[src/rtl/rnbip_pkg.sv]
// Shared encodings for the RNBIP-2 datapath: opcodes, regfile controls, ALU ops
// and the sequencer state type.
package rnbip_pkg;

  localparam logic [3:0] OP_NOP    = 4'h0;
  localparam logic [3:0] OP_MOV_RN = 4'h1;
  localparam logic [3:0] OP_MOV_R0 = 4'h2;
  localparam logic [3:0] OP_MVI    = 4'h3;
  localparam logic [3:0] OP_ADD    = 4'h4;
  localparam logic [3:0] OP_SUB    = 4'h5;
  localparam logic [3:0] OP_AND    = 4'h6;
  localparam logic [3:0] OP_OR     = 4'h7;
  localparam logic [3:0] OP_XOR    = 4'h8;
  localparam logic [3:0] OP_JMP    = 4'h9;
  localparam logic [3:0] OP_CLR    = 4'hE;
  localparam logic [3:0] OP_HLT    = 4'hF;

  localparam logic [1:0] ENAB_CLR  = 2'b00;
  localparam logic [1:0] ENAB_WR   = 2'b01;
  localparam logic [1:0] ENAB_IDLE = 2'b10;
  localparam logic [1:0] ENAB_RD   = 2'b11;

  localparam logic [2:0] MUX_R0  = 3'b000;
  localparam logic [2:0] MUX_RN  = 3'b001;
  localparam logic [2:0] MUX_OR2 = 3'b010;
  localparam logic [2:0] MUX_ALU = 3'b011;

  localparam logic [2:0] ALU_ADD = 3'b000;
  localparam logic [2:0] ALU_SUB = 3'b001;
  localparam logic [2:0] ALU_AND = 3'b010;
  localparam logic [2:0] ALU_OR  = 3'b011;
  localparam logic [2:0] ALU_XOR = 3'b100;

  typedef enum logic [3:0] {
    ST_INIT,
    ST_FETCH1,
    ST_DECODE,
    ST_FETCH2,
    ST_EXEC,
    ST_READ,
    ST_ALU_WAIT,
    ST_WB,
    ST_HALT
  } state_t;

endpackage

[src/rtl/rnbip_decode.sv]
// Combinational opcode classifier: instruction length, ALU class/op and legality.
module rnbip_decode
  import rnbip_pkg::*;
#(
  parameter int unsigned ALU_OP_W = 3
) (
  input  logic [3:0]          opcode,
  output logic                two_byte,
  output logic                is_alu,
  output logic [ALU_OP_W-1:0] alu_op,
  output logic                legal
);

  always_comb begin
    two_byte = 1'b0;
    is_alu   = 1'b0;
    alu_op   = '0;
    legal    = 1'b1;
    case (opcode)
      OP_MVI, OP_JMP: two_byte = 1'b1;
      OP_ADD: begin is_alu = 1'b1; alu_op = ALU_OP_W'(ALU_ADD); end
      OP_SUB: begin is_alu = 1'b1; alu_op = ALU_OP_W'(ALU_SUB); end
      OP_AND: begin is_alu = 1'b1; alu_op = ALU_OP_W'(ALU_AND); end
      OP_OR:  begin is_alu = 1'b1; alu_op = ALU_OP_W'(ALU_OR);  end
      OP_XOR: begin is_alu = 1'b1; alu_op = ALU_OP_W'(ALU_XOR); end
      OP_NOP, OP_MOV_RN, OP_MOV_R0, OP_CLR, OP_HLT: ;
      default: legal = 1'b0;
    endcase
  end

endmodule

[src/rtl/rnbip_ctrl_seq.sv]
// RNBIP-2 fetch/decode/execute sequencer: program-memory fetch, PC and OR2
// registers, register-file control and ALU start/done handshake.
module rnbip_ctrl_seq
  import rnbip_pkg::*;
#(
  parameter int unsigned     PC_W     = 8,
  parameter logic [PC_W-1:0] RESET_PC = 8'h00,
  parameter int unsigned     ALU_OP_W = 3
) (
  input  logic                clk,
  input  logic                rst_n,
  input  logic [7:0]          imem_rdata,
  input  logic                imem_ack,
  input  logic                alu_done,
  output logic [PC_W-1:0]     imem_addr,
  output logic                imem_req,
  output logic [7:0]          or2,
  output logic [1:0]          enab,
  output logic [2:0]          mux_sel,
  output logic [2:0]          reg_sel,
  output logic [2:0]          seg,
  output logic [ALU_OP_W-1:0] alu_op,
  output logic                alu_start,
  output logic                halted,
  output logic                illegal
);

  state_t              state_q, state_d;
  logic [PC_W-1:0]     pc_q;
  logic [3:0]          opcode_q;
  logic [2:0]          n_q;
  logic [7:0]          or2_q;
  logic                dec_two_byte, dec_is_alu, dec_legal;
  logic [ALU_OP_W-1:0] dec_alu_op;

  rnbip_decode #(.ALU_OP_W(ALU_OP_W)) u_decode (
    .opcode   (opcode_q),
    .two_byte (dec_two_byte),
    .is_alu   (dec_is_alu),
    .alu_op   (dec_alu_op),
    .legal    (dec_legal)
  );

  always_ff @(posedge clk) begin
    if (!rst_n) begin
      state_q  <= ST_INIT;
      pc_q     <= RESET_PC;
      opcode_q <= '0;
      n_q      <= '0;
      or2_q    <= '0;
    end else begin
      state_q <= state_d;
      case (state_q)
        ST_FETCH1: if (imem_ack) begin
          opcode_q <= imem_rdata[7:4];
          n_q      <= imem_rdata[2:0];
          pc_q     <= pc_q + PC_W'(1);
        end
        ST_FETCH2: if (imem_ack) begin
          or2_q <= imem_rdata;
          pc_q  <= (opcode_q == OP_JMP) ? PC_W'(imem_rdata) : pc_q + PC_W'(1);
        end
        default: ;
      endcase
    end
  end

  always_comb begin
    state_d = state_q;
    case (state_q)
      ST_INIT:     state_d = ST_FETCH1;
      ST_FETCH1:   if (imem_ack) state_d = ST_DECODE;
      ST_DECODE: begin
        if (dec_two_byte)            state_d = ST_FETCH2;
        else if (dec_is_alu)         state_d = ST_READ;
        else if (opcode_q == OP_HLT) state_d = ST_HALT;
        else                         state_d = ST_EXEC;
      end
      ST_FETCH2:   if (imem_ack) state_d = (opcode_q == OP_JMP) ? ST_FETCH1 : ST_EXEC;
      ST_EXEC:     state_d = ST_FETCH1;
      ST_READ:     state_d = ST_ALU_WAIT;
      ST_ALU_WAIT: if (alu_done) state_d = ST_WB;
      ST_WB:       state_d = ST_FETCH1;
      ST_HALT:     state_d = ST_HALT;
      default:     state_d = ST_INIT;
    endcase
  end

  always_comb begin
    enab      = ENAB_IDLE;
    mux_sel   = MUX_R0;
    reg_sel   = '0;
    seg       = '0;
    alu_op    = '0;
    alu_start = 1'b0;
    imem_req  = 1'b0;
    halted    = 1'b0;
    illegal   = 1'b0;
    case (state_q)
      // INIT is held while in reset; the clear shows only in the release cycle.
      ST_INIT:   enab = rst_n ? ENAB_CLR : ENAB_IDLE;
      ST_FETCH1,
      ST_FETCH2: imem_req = 1'b1;
      ST_DECODE: illegal = ~dec_legal;
      ST_EXEC: begin
        case (opcode_q)
          OP_MOV_RN: begin enab = ENAB_WR; seg = n_q; mux_sel = MUX_R0; end
          OP_MOV_R0: begin enab = ENAB_WR; mux_sel = MUX_RN; reg_sel = n_q; end
          OP_MVI:    begin enab = ENAB_WR; seg = n_q; mux_sel = MUX_OR2; end
          OP_CLR:    enab = ENAB_CLR;
          default: ;
        endcase
      end
      ST_READ: begin
        enab      = ENAB_RD;
        seg       = n_q;
        alu_op    = dec_alu_op;
        alu_start = 1'b1;
      end
      ST_WB: begin
        enab    = ENAB_WR;
        mux_sel = MUX_ALU;
      end
      ST_HALT: halted = 1'b1;
      default: ;
    endcase
  end

  assign imem_addr = pc_q;
  assign or2       = or2_q;

endmodule

[config.mk]
export PLATFORM = asap7
export DESIGN_NAME = rnbip_ctrl_seq
export DESIGN_NICKNAME = d
export VERILOG_FILES = /design/src/rtl/rnbip_pkg.sv /design/src/rtl/rnbip_decode.sv /design/src/rtl/rnbip_ctrl_seq.sv
export SDC_FILE = /design/constraint.sdc
export NUM_CORES = 1
export LEC_CHECK = 0
export ABC_AREA = 1
export BUFFER_PORTS_ARGS = -buffer_cell BUFx2_ASAP7_75t_R
export CAP_MARGIN = 20
export CORE_ASPECT_RATIO = 1.2
export CORE_UTILIZATION = 55
export CORNER = BC
export CTS_CLUSTER_SIZE = 30
export DETAILED_ROUTE_END_ITERATION = 8
export GPL_TIMING_DRIVEN = 0
export PLACE_DENSITY = 0.85
export SLEW_MARGIN = 0
export SYNTH_ARGS = -nofsm -noshare
export SYNTH_HDL_FRONTEND = slang
export SYNTH_SLANG_ARGS = --single-unit
export TNS_END_PERCENT = 10
[constraint.sdc]
# times in ps, capacitances in fF
create_clock -name clk -period 200 [get_ports clk]
set_input_delay 10 -clock clk [delete_from_list [all_inputs] [get_ports clk]]
set_output_delay 10 -clock clk [all_outputs]
set_load 2 [all_outputs]
==> results of run 1 <==
## final timing paths
path	from	to	slack [ps]
worst max-delay path	state_q[2]$_SDFFE_PN0P_	seg[0]	1
worst min-delay path	imem_rdata[3]	imem_addr[3]$_SDFFE_PN0P_	1
worst max register to register	state_q[3]$_SDFFE_PN0P_	n_q[1]$_SDFFE_PN0P_	7
worst min register to register	imem_addr[1]$_SDFFE_PN0P_	imem_addr[1]$_SDFFE_PN0P_	41
## state kept, by name (all words and copies together), names as in the netlist
name,flops
or2,8
n_q,3
opcode_q,4
imem_addr,8
state_q,4
## kinds of logic after synthesis
group                     count (synthesis)  share of synthesized area (%)
and+or+nand+nor                          96                           33.2
AOI/OAI and AO/OA                        61                           25.6
buffers and inverters                    48                           11.4
DFF                                      27                           28.5
xor gates and xnor gates                  2                           1.16
other                                     1                          0.158
## critical path, cell delays in order, from the launching register on
cell and delay (ps):
DFFHQNx1 53, NOR2x1 18, AND2x4 21, NAND2x2 10, AND2x2 21, NOR2x1 8
BUFx2 17
## through the flow
step / setup TNS, ps / instance area [um2] / utilization [%]
2_1_floorplan: 0 / 27.6 / -
5_1_grt: -36.4 / 35.6 / 73.2
4_1_cts: -2.20 / 34.9 / 71.8
3_3_place_gp: 0 / 32.5 / 66.8
3_5_place_dp: 0 / 32.5 / 66.8
6_report: 0 / 35.6 / 73.2
## cells in the final DEF (no fill, tap or decap), types with 2 or more instances in the layout
cell type	count
DFFHQNx1	24
INVx2	5
INVx1	29
AOI211x1	4
NOR3x1	2
NOR2x1	30
AO21x1	8
XOR2x2	2
OA211x2	9
AND2x4	3
BUFx2	67
AND3x1	8
BUFx6f	5
AND2x2	9
NOR2x2	4
NAND2x2	6
BUFx3	12
INVx3	2
OA21x2	6
NAND2x1	30
AOI21x1	21
OAI21x1	12
DFFHQNx2	3
## power breakdown
part	total (mW)	switching, mW	internal, mW
Sequential	0.280	0.0261	0.254
Clock	0.119	0.0643	0.0549
Combinational	0.407	0.223	0.184
## area by class of cell
cell class              instances  share of cell area, %
clock buffers                   4                   1.27
tie cells                       1                  0.123
repair buffers                 72                   15.2
inverters                      37                   5.04
plain buffers                  11                   3.98
flip-flops and latches         27                   22.3
multi-input cells             159                   47.5
well taps                      56                   4.59
## layer usage
metal	part of all wire, %	up-vias	global-route usage, %
M1	-	898	-
M2	36	1135	16.7
M3	52	88	18.4
M4	7.7	22	2.61
M5	3.9	0	2.97
M6	0	0	0
M7	0	-	0
## repair_timing
item                       4_1_cts  5_1_grt
setup buffers                    5        6
gates cloned                     0        0
resized for setup                9        4
hold buffers                    17        0
hold endpoints to repair        14        0
pin swaps                        1        1
setup endpoints to repair       12        9
==> summary.md, run 1 <==
| Metric | Value |
|---|---|
| Syn_nets | `247` |
| DRT antenna net count | `0` |
| Die width | `8.47 um` |
| Worst EP required | `190 ps` |
| Final hold slack | `0.996 ps` |
| Fin cells | `367` |
| DR iter-0 viols | `17` |
| Die ar. | `82.7 um2` |
| Layout area overhead | `28.8%` |
| Synth cell count leaders | `INVx1, NAND2x1, NOR2x1, DFFHQNx1, AOI21x1` |
| Via Count | `2,143` |
| Fin. Hold Viols | `0` |
| CP Class | `flip-flop to output pin` |
| Slew Viols, Final | `0` |
| Die Height | `9.76 um` |
| RSZ-0062 raised after global routing | `true` |
| Pwr Total | `0.807 mW` |
| Post-synth ARST share | `0%` |
| Commonest register cell after synthesis | `DFFHQNx1` |
| Worst reg2reg path depth | `7` |
| Largest net degree at the start of global routing | `16` |
| Avg WL per Cell | `1.49 um` |
| Vias in the first global route | `2,081` |
| Library cells used by synthesis | `30` |
| Clk sink count | `27` |
| Multi-input gate area | `16.9 um2` |
| HPWL Detailed | `425 um` |
| Data arrival time of the worst path | `189 ps` |
| Antenna cells | `0` |
| Drt pass-1 iters | `2` |
| Grt total ovfl | `0` |
| F_max | `5040 MHz` |
| DRC Markers | `0` |
| Share of the synthesized area in the top cell type | `28.5%` |
| Clk_skew | `3.88 ps` |
| Vias per cell | `5.84` |
| Share of layout cells above drive strength 1 | `44.4%` |
| Seq/Total Area, Yosys | `28.5%` |
| Hold path depth | `5` |
| Leading post-synthesis cells by cell area | `DFFHQNx1, NAND2x1, NOR2x1, AOI21x1, INVx1` |
| Slew HR | `85.6%` |
| Num CTS Buffers | `3` |
| Seq cells post-synth | `27` |
| Clock Latency Late Sink | `39 ps` |
| Final net count | `324` |
| Number of buffers added on ports | `44` |
| Reg clk slew, reported paths | `35 ps` |
| YS warnings | `1` |
| Initial Util | `56.8%` |
| Final setup vio count | `0` |
| Peak supply drop | `5200 uV` |
| Row cnt | `28` |
| Final wirelength | `545 um` |
| Cell Pwr Density | `22,700 nW/um2` |
| CTS Root Cell | `BUFx2` |
| Dpl ws | `16.9 ps` |
| M2 WL | `194 um` |
| Total core area | `48.6 um2` |
| Inst Count DP | `335` |
| Final Critical Period | `199 ps` |
| Ports | `46` |
| Synthesized instance count | `235` |
| Fillers | `249` |
| First-pass GRT wire length | `902 um` |
| M4 wire length | `42 um` |
| Synth Area per Inst | `0.118 um2` |
| M3 WL post-DR | `286 um` |
| Worst-case clock buffer depth | `2` |
| Period utilization | `99.3%` |
| Leak | `23.9 nW` |
| Synthesized area | `27.6 um2` |
| Max-Cap Viols | `0` |
| TritonCTS clock tree | `done` |
| Crit. End Element | `output pin` |
| Final worst setup slack | `1.48 ps` |
| HP Class | `input port to flip-flop` |
| Actual slew at the worst max-slew pin | `46.0 ps` |
| GP Congestion | `0.508` |
| Gr usage total | `8.45%` |
| CTS H-Tree Depth | `1` |
| Status | `complete, no violations` |
| CP Launch Type | `flip-flop` |
| Critical path fanouts, max | `5` |
| Dominant cell type by area after synthesis | `DFFHQNx1` |
| Register area | `7.92 um2` |
No activity file was read; power rests on OpenSTA's default activity.
==> inputs of run 2 (changes only) <==
- CELL_PAD_IN_SITES_DETAIL_PLACEMENT: not set -> 2
- CELL_PAD_IN_SITES_GLOBAL_PLACEMENT: not set -> 2
- CORE_UTILIZATION: 55 -> 37
- PLACE_DENSITY: 0.85 -> 0.91
- clock period: 200 -> 250 ps (I/O delays scaled with it)
==> summary.md, run 2 (synthesized netlist as in run 1, its figures left out) <==
| Metric | Value |
|---|---|
| Status | `complete, no violations` |
| DRC Markers | `0 (unchanged)` |
| Worst-case clock buffer depth | `2 (unchanged)` |
| Most frequent cells in the layout | `BUFx2, INVx1, NAND2x1, NOR2x1, DFFHQNx1` |
| Clk sink count | `27 (unchanged)` |
| Max incr delay on CP | `51 ps (-2 ps)` |
| DR iter-0 viols | `30 (+13)` |
| Pwr Total | `0.596 mW (-26%)` |
| Clock Latency Late Sink | `42 ps (+3 ps)` |
| Period utilization | `91.8%` |
| Share of layout cells above drive strength 1 | `38.8% (-5.6 points)` |
| CP Class | `flip-flop to output pin` |
| Drt pass-1 iters | `2 (unchanged)` |
| Critical path, cell by cell | `INVx1 > NOR2x1 > AND2x2 > NAND2x1 > NAND2x1 > AO21x1 > BUFx2` |
| Final hold slack | `0.336 ps (-0.660 ps)` |
| Delay-heaviest family, CP | `simple AND/OR/NAND/NOR gates` |
| Most frequent CP cell | `NAND2x1` |
| Leading cell type in the layout, fill and taps excluded | `BUFx2` |
| GP Congestion | `0.561 (+10%)` |
| Layout area overhead | `24.2%` |
| Critical path's slowest cell | `DFFHQNx1` |
| Fillers | `534 (+110%)` |
| Crit. End Element | `output pin` |
| Number of buffers added on ports | `44 (unchanged)` |
| Total negative slack | `0 ps (unchanged)` |
| Avg WL per Cell | `1.78 um (+20%)` |
| Final setup vio count | `0 (unchanged)` |
| M3 WL post-DR | `354 um (+24%)` |
| Die Height | `11.5 um (+17%)` |
| Die width | `9.89 um (+17%)` |
| CP bufs+invs | `2 (+1)` |
| Worst EP required | `238 ps (+47 ps)` |
| Leak | `21.8 nW (-8.8%)` |
| Num CTS Buffers | `3 (unchanged)` |
| CTS Root Cell | `BUFx2` |
| Row cnt | `34 (+21%)` |
| Cell Pwr Density | `17,400 nW/um2 (-23%)` |
| F_max | `4360 MHz` |
| Slew Viols, Final | `0 (unchanged)` |
| RSZ-0062 raised after global routing | `false` |
| Total core area | `71.9 um2 (+48%)` |
| Data arrival time of the worst path | `217 ps (+29 ps)` |
| Initial Util | `38.4% (-18 points)` |
| Vias per cell | `5.66 (-3.0%)` |
| Max-Cap Viols | `0 (unchanged)` |
| Slew HR | `85.1% (-0.50 points)` |
| M4 wire length | `30 um (-29%)` |
| Gr usage total | `7.36% (-1.1 points)` |
| Critical path fanouts, max | `5 (unchanged)` |
| Final wirelength | `652 um (+20%)` |
| Via Count | `2,078 (-3.0%)` |
| Vias in the first global route | `2,262 (+8.7%)` |
| Reg clk slew, reported paths | `40 ps (+5 ps)` |
| Peak supply drop | `3580 uV (-31%)` |
| Antenna cells | `0 (unchanged)` |
| Resized Gates After CTS | `0 (-9)` |
| Final net count | `312 (-3.7%)` |
| Inst Count DP | `347 (+3.6%)` |
| Actual slew at the worst max-slew pin | `47.6 ps (+1.60 ps)` |
| Multi-input gate area | `16.5 um2 (-2.1%)` |
| M2 WL | `245 um (+26%)` |
| Fin cells | `367 (unchanged)` |
| DRT antenna net count | `0 (unchanged)` |
| Fin. Hold Viols | `0 (unchanged)` |
| Die ar. | `113 um2 (+37%)` |
| HPWL Detailed | `532 um (+25%)` |
| CTS H-Tree Depth | `1 (unchanged)` |
| HP Class | `input port to flip-flop` |
| TritonCTS clock tree | `done` |
| Largest net degree at the start of global routing | `18 (+2)` |
| Grt total ovfl | `0 (unchanged)` |
| First-pass GRT wire length | `1080 um (+20%)` |
| Ports | `46 (unchanged)` |
| Final Critical Period | `230 ps` |
| Dpl ws | `67.6 ps (+50.7 ps)` |
| Clk_skew | `6.34 ps (+2.45 ps)` |
| Register area | `7.87 um2 (-0.55%)` |
| Final worst setup slack | `20.4 ps (+18.9 ps)` |
| CP Launch Type | `flip-flop` |
==> run 2: changes by cell type in the layout (fill, tap and decap cells not counted), sizes merged <==
cell and change:
INV +1, BUF -13
==> run 2: what timing repair did <==
action,in CTS,in global routing
setup buffers,0,0
endpoints found under the hold margin,14,0
hold buffers,16,0
==> run 2: final timing paths <==
kind / from / to / slack, ps / depth (start not counted)
hold / removal: imem_rdata[6] / opcode_q[2]$_SDFFE_PN0P_ / 0.3 / 4
setup reg to reg: state_q[0]$_SDFFE_PN0P_ / imem_addr[5]$_SDFFE_PN0P_ / 59 / 8
setup / recovery: state_q[3]$_SDFFE_PN0P_ / enab[0] / 20 / 7
hold reg to reg: imem_addr[1]$_SDFFE_PN0P_ / imem_addr[1]$_SDFFE_PN0P_ / 44 / 1
==> run 2: final cells by class <==
cell class,count,area share [%]
Buffer,11,4.12
Clock buffer,3,0.637
Clock inverter,1,0.340
Inverter,37,5.06
Multi-Input combinational cell,159,48.2
Sequential cell,27,22.9
Tap cell,68,5.78
Tie cell,1,0.127
Timing Repair Buffer,60,12.7
==> run 2: metal layers <==
layer | up-vias | GRT usage [%] | part of all wire, %
M4 | 21 | 1.79 | 4.6
M7 | - | 0 | 0
M2 | 1110 | 14.5 | 38
M1 | 874 | - | -
M3 | 73 | 17.0 | 54
M5 | 0 | 1.88 | 3.4
M6 | 0 | 0 | 0
==> run 2: worst reg2reg max path, stage delays in order (launching register included) <==
cell      delay [ps]
DFFHQNx1          58
INVx3             16
AND3x1            23
BUFx6f            14
NAND2x1           10
BUFx6f            19
AOI21x1           17
OAI21x1           11
AOI21x1            9
==> run 2: report_power, final <==
| group | leakage [nW] | internal (mW) | switching (mW) |
|---|---|---|---|
| sequential | 4.43 | 0.202 | 0.0238 |
| clock | 0.228 | 0.0209 | 0.0580 |
| combinational | 17.1 | 0.124 | 0.167 |
| total | 21.8 | 0.347 | 0.249 |
==> run 2: metrics by stage <==
| step | util [%] | instance area, um2 |
|---|---|---|
| final | 47.7 | 34.3 |
| after global routing | 47.7 | 34.3 |
| after CTS | 47.7 | 34.3 |
| after detailed placement | 45.6 | 32.8 |
| after global placement | 45.6 | 32.8 |
| after floorplan | - | 27.6 |
==> inputs of run 3 (changes only) <==
- CORE_UTILIZATION: 37 -> 25
- PLACE_DENSITY: 0.91 -> 0.67
==> summary.md, run 3 (synthesized netlist as in run 1, its figures left out) <==
| Metric | Value |
|---|---|
| Number of buffers added on ports | `44 (unchanged)` |
| Num CTS Buffers | `3 (unchanged)` |
| Critical path, cell by cell | `INVx1 > NOR2x1 > AND2x2 > NAND2x1 > NAND2x1 > AO21x1 > BUFx2` |
| Die width | `11.6 um (+17%)` |
| Clk sink count | `27 (unchanged)` |
| Max-Cap Viols | `0 (unchanged)` |
| Slew HR | `85.4% (+0.26 points)` |
| Vias per cell | `5.39 (-4.8%)` |
| Clk_skew | `2.90 ps (-3.44 ps)` |
| Worst path depth | `7 (unchanged)` |
| Post-CTS Hold Buffers | `16 (unchanged)` |
| Max incr delay on CP | `47 ps (-4 ps)` |
| Status | `finished with violations` |
| Grt total ovfl | `0 (unchanged)` |
| HPWL Detailed | `542 um (+1.9%)` |
| Clock Latency Late Sink | `42 ps (about the same)` |
| Most frequent CP cell | `NAND2x1` |
| Final wirelength | `651 um (-0.15%)` |
| Ports | `46 (unchanged)` |
| DR iter-0 viols | `8 (-73%)` |
| Post-CTS setup buffer count | `0 (unchanged)` |
| Layout area overhead | `26.7%` |
| Total core area | `108 um2 (+51%)` |
| Leak | `22.0 nW (+1.0%)` |
| Critical path's slowest cell | `DFFHQNx1` |
| TritonCTS clock tree | `done` |
| DRT antenna net count | `0 (unchanged)` |
| Avg WL per Cell | `1.70 um (-4.3%)` |
| Worst reg2reg path depth | `6 (-2)` |
| CTS Root Cell | `BUFx4` |
| Largest net degree at the start of global routing | `16 (-2)` |
| Final setup vio count | `0 (unchanged)` |
| Vias in the first global route | `2,224 (-1.7%)` |
| HP Class | `input port to flip-flop` |
| Failing checks | `hold timing` |
| Fin. Hold Viols | `1 (+1)` |
| First-pass GRT wire length | `1070 um (-1.0%)` |
| F_max | `4410 MHz (+1.3%)` |
| Crit. End Element | `output pin` |
| DRC Markers | `0 (unchanged)` |
| Via Count | `2,065 (-0.63%)` |
| Actual slew at the worst max-slew pin | `46.8 ps (-0.844 ps)` |
| R2R setup slack | `68 ps (+10 ps)` |
| Final Critical Period | `227 ps (-2.97 ps)` |
| Setup crit start | `state_q[3]$_SDFFE_PN0P_` |
| Cell Pwr Density | `17,800 nW/um2 (+2.7%)` |
| CP Class | `flip-flop to output pin` |
| CTS H-Tree Depth | `1 (unchanged)` |
| Share of layout cells above drive strength 1 | `38.8% (unchanged)` |
| Register area | `7.87 um2 (unchanged)` |
| Critical path fanouts, max | `5 (unchanged)` |
| Die ar. | `157 um2 (+38%)` |
| Final net count | `312 (unchanged)` |
| Final instance area | `35.0 um2 (+2.0%)` |
| Initial Util | `25.5% (-13 points)` |
| Data arrival time of the worst path | `214 ps (-3 ps)` |
| Multi-input gate area | `16.5 um2 (unchanged)` |
| Drt pass-1 iters | `4 (+2)` |
| Peak supply drop | `3990 uV (+12%)` |
| Period utilization | `90.6% (-1.2 points)` |
| Most frequent cells in the layout | `BUFx2, INVx1, NAND2x1, NOR2x1, DFFHQNx1` |
| Final hold slack | `-0.437 ps (-0.773 ps)` |
| Delay-heaviest family, CP | `simple AND/OR/NAND/NOR gates` |
| CP Launch Type | `flip-flop` |
| R2R Path Start | `state_q[2]$_SDFFE_PN0P_` |
| Antenna cells | `0 (unchanged)` |
| Slew Viols, Final | `0 (unchanged)` |
| Row cnt | `42 (+24%)` |
| GP Congestion | `0.515 (-8.1%)` |
| Resized Gates After CTS | `0 (unchanged)` |
| Worst EP required | `238 ps (about the same)` |
| RSZ-0062 raised after global routing | `false` |
| Total negative slack | `0 ps (unchanged)` |
| Reg clk slew, reported paths | `23 ps (-17 ps)` |
| Post-DP Area | `33.3 um2 (+1.4%)` |
| Die Height | `13.5 um (+18%)` |
| CP bufs+invs | `2 (unchanged)` |
| Leading cell type in the layout, fill and taps excluded | `BUFx2` |
| Fillers | `655 (+23%)` |
| Worst-case clock buffer depth | `2 (unchanged)` |
| Gr usage total | `5.33% (-2.0 points)` |
| Critical Path End | `enab[0]` |
| R2R Path End | `n_q[2]$_SDFFE_PN0P_` |
## run 3: cell types whose count changed in the layout (fill, tap and decap cells not counted), sizes merged
cell	before	now
INV	38	37
BUF	74	75
## run 3: worst min-delay path, cell delays in order
cell and delay, ps:
BUFx2 10, BUFx2 15, NOR2x1 9, AOI211x1 7
## run 3: metrics by stage
step | util [%] | setup WS, ps | hold WS [ps] | total power, mW | std cells
floorplan | - | 78.9 | 15.3 | 0.470 | 235
global placement | 30.7 | 68.0 | 31.1 | 0.519 | 363
detailed placement | 30.7 | 66.7 | 31.5 | 0.521 | 363
CTS | 32.3 | 21.8 | 0.292 | 0.630 | 383
global route | 32.3 | 14.6 | 0.573 | 0.647 | 383
finish | 32.3 | 23.4 | -0.437 | 0.624 | 383
## run 3: layout make-up
| type | count | area share, % |
|---|---|---|
| inverters | 37 | 4.96 |
| well taps | 84 | 7.00 |
| tie cells | 1 | 0.125 |
| flip-flops and latches | 27 | 22.5 |
| clock buffers | 4 | 1.54 |
| repair buffers | 60 | 12.5 |
| plain buffers | 11 | 4.04 |
| multi-input cells | 159 | 47.3 |
## run 3: power breakdown
part | switching [mW] | total, mW | internal [mW] | leakage (nW)
Combinational | 0.166 | 0.290 | 0.124 | 17.1
Clock | 0.0522 | 0.108 | 0.0561 | 0.457
Sequential | 0.0241 | 0.226 | 0.201 | 4.43
## run 3: metal layers
layer	global-route usage, %	share of wire, %	wire length, um	up-vias
M7	0	0	0	-
M6	0	0	0	0
M5	1.46	2.9	19	0
M4	1.27	4.8	31	19
M3	11.5	50	324	70
M2	11.5	42	275	1102
M1	-	-	-	874
## run 3: worst min-delay path by stage
stage	start	to	cells past startpoint
after floorplan	alu_done	state_q[0]$_SDFFE_PN0P_	2
after global placement	imem_rdata[5]	opcode_q[1]$_SDFFE_PN0P_	3
after detailed placement	imem_rdata[5]	opcode_q[1]$_SDFFE_PN0P_	3
after CTS	imem_rdata[6]	opcode_q[2]$_SDFFE_PN0P_	4
after global routing	imem_rdata[6]	opcode_q[2]$_SDFFE_PN0P_	4
final	imem_rdata[6]	opcode_q[2]$_SDFFE_PN0P_	4
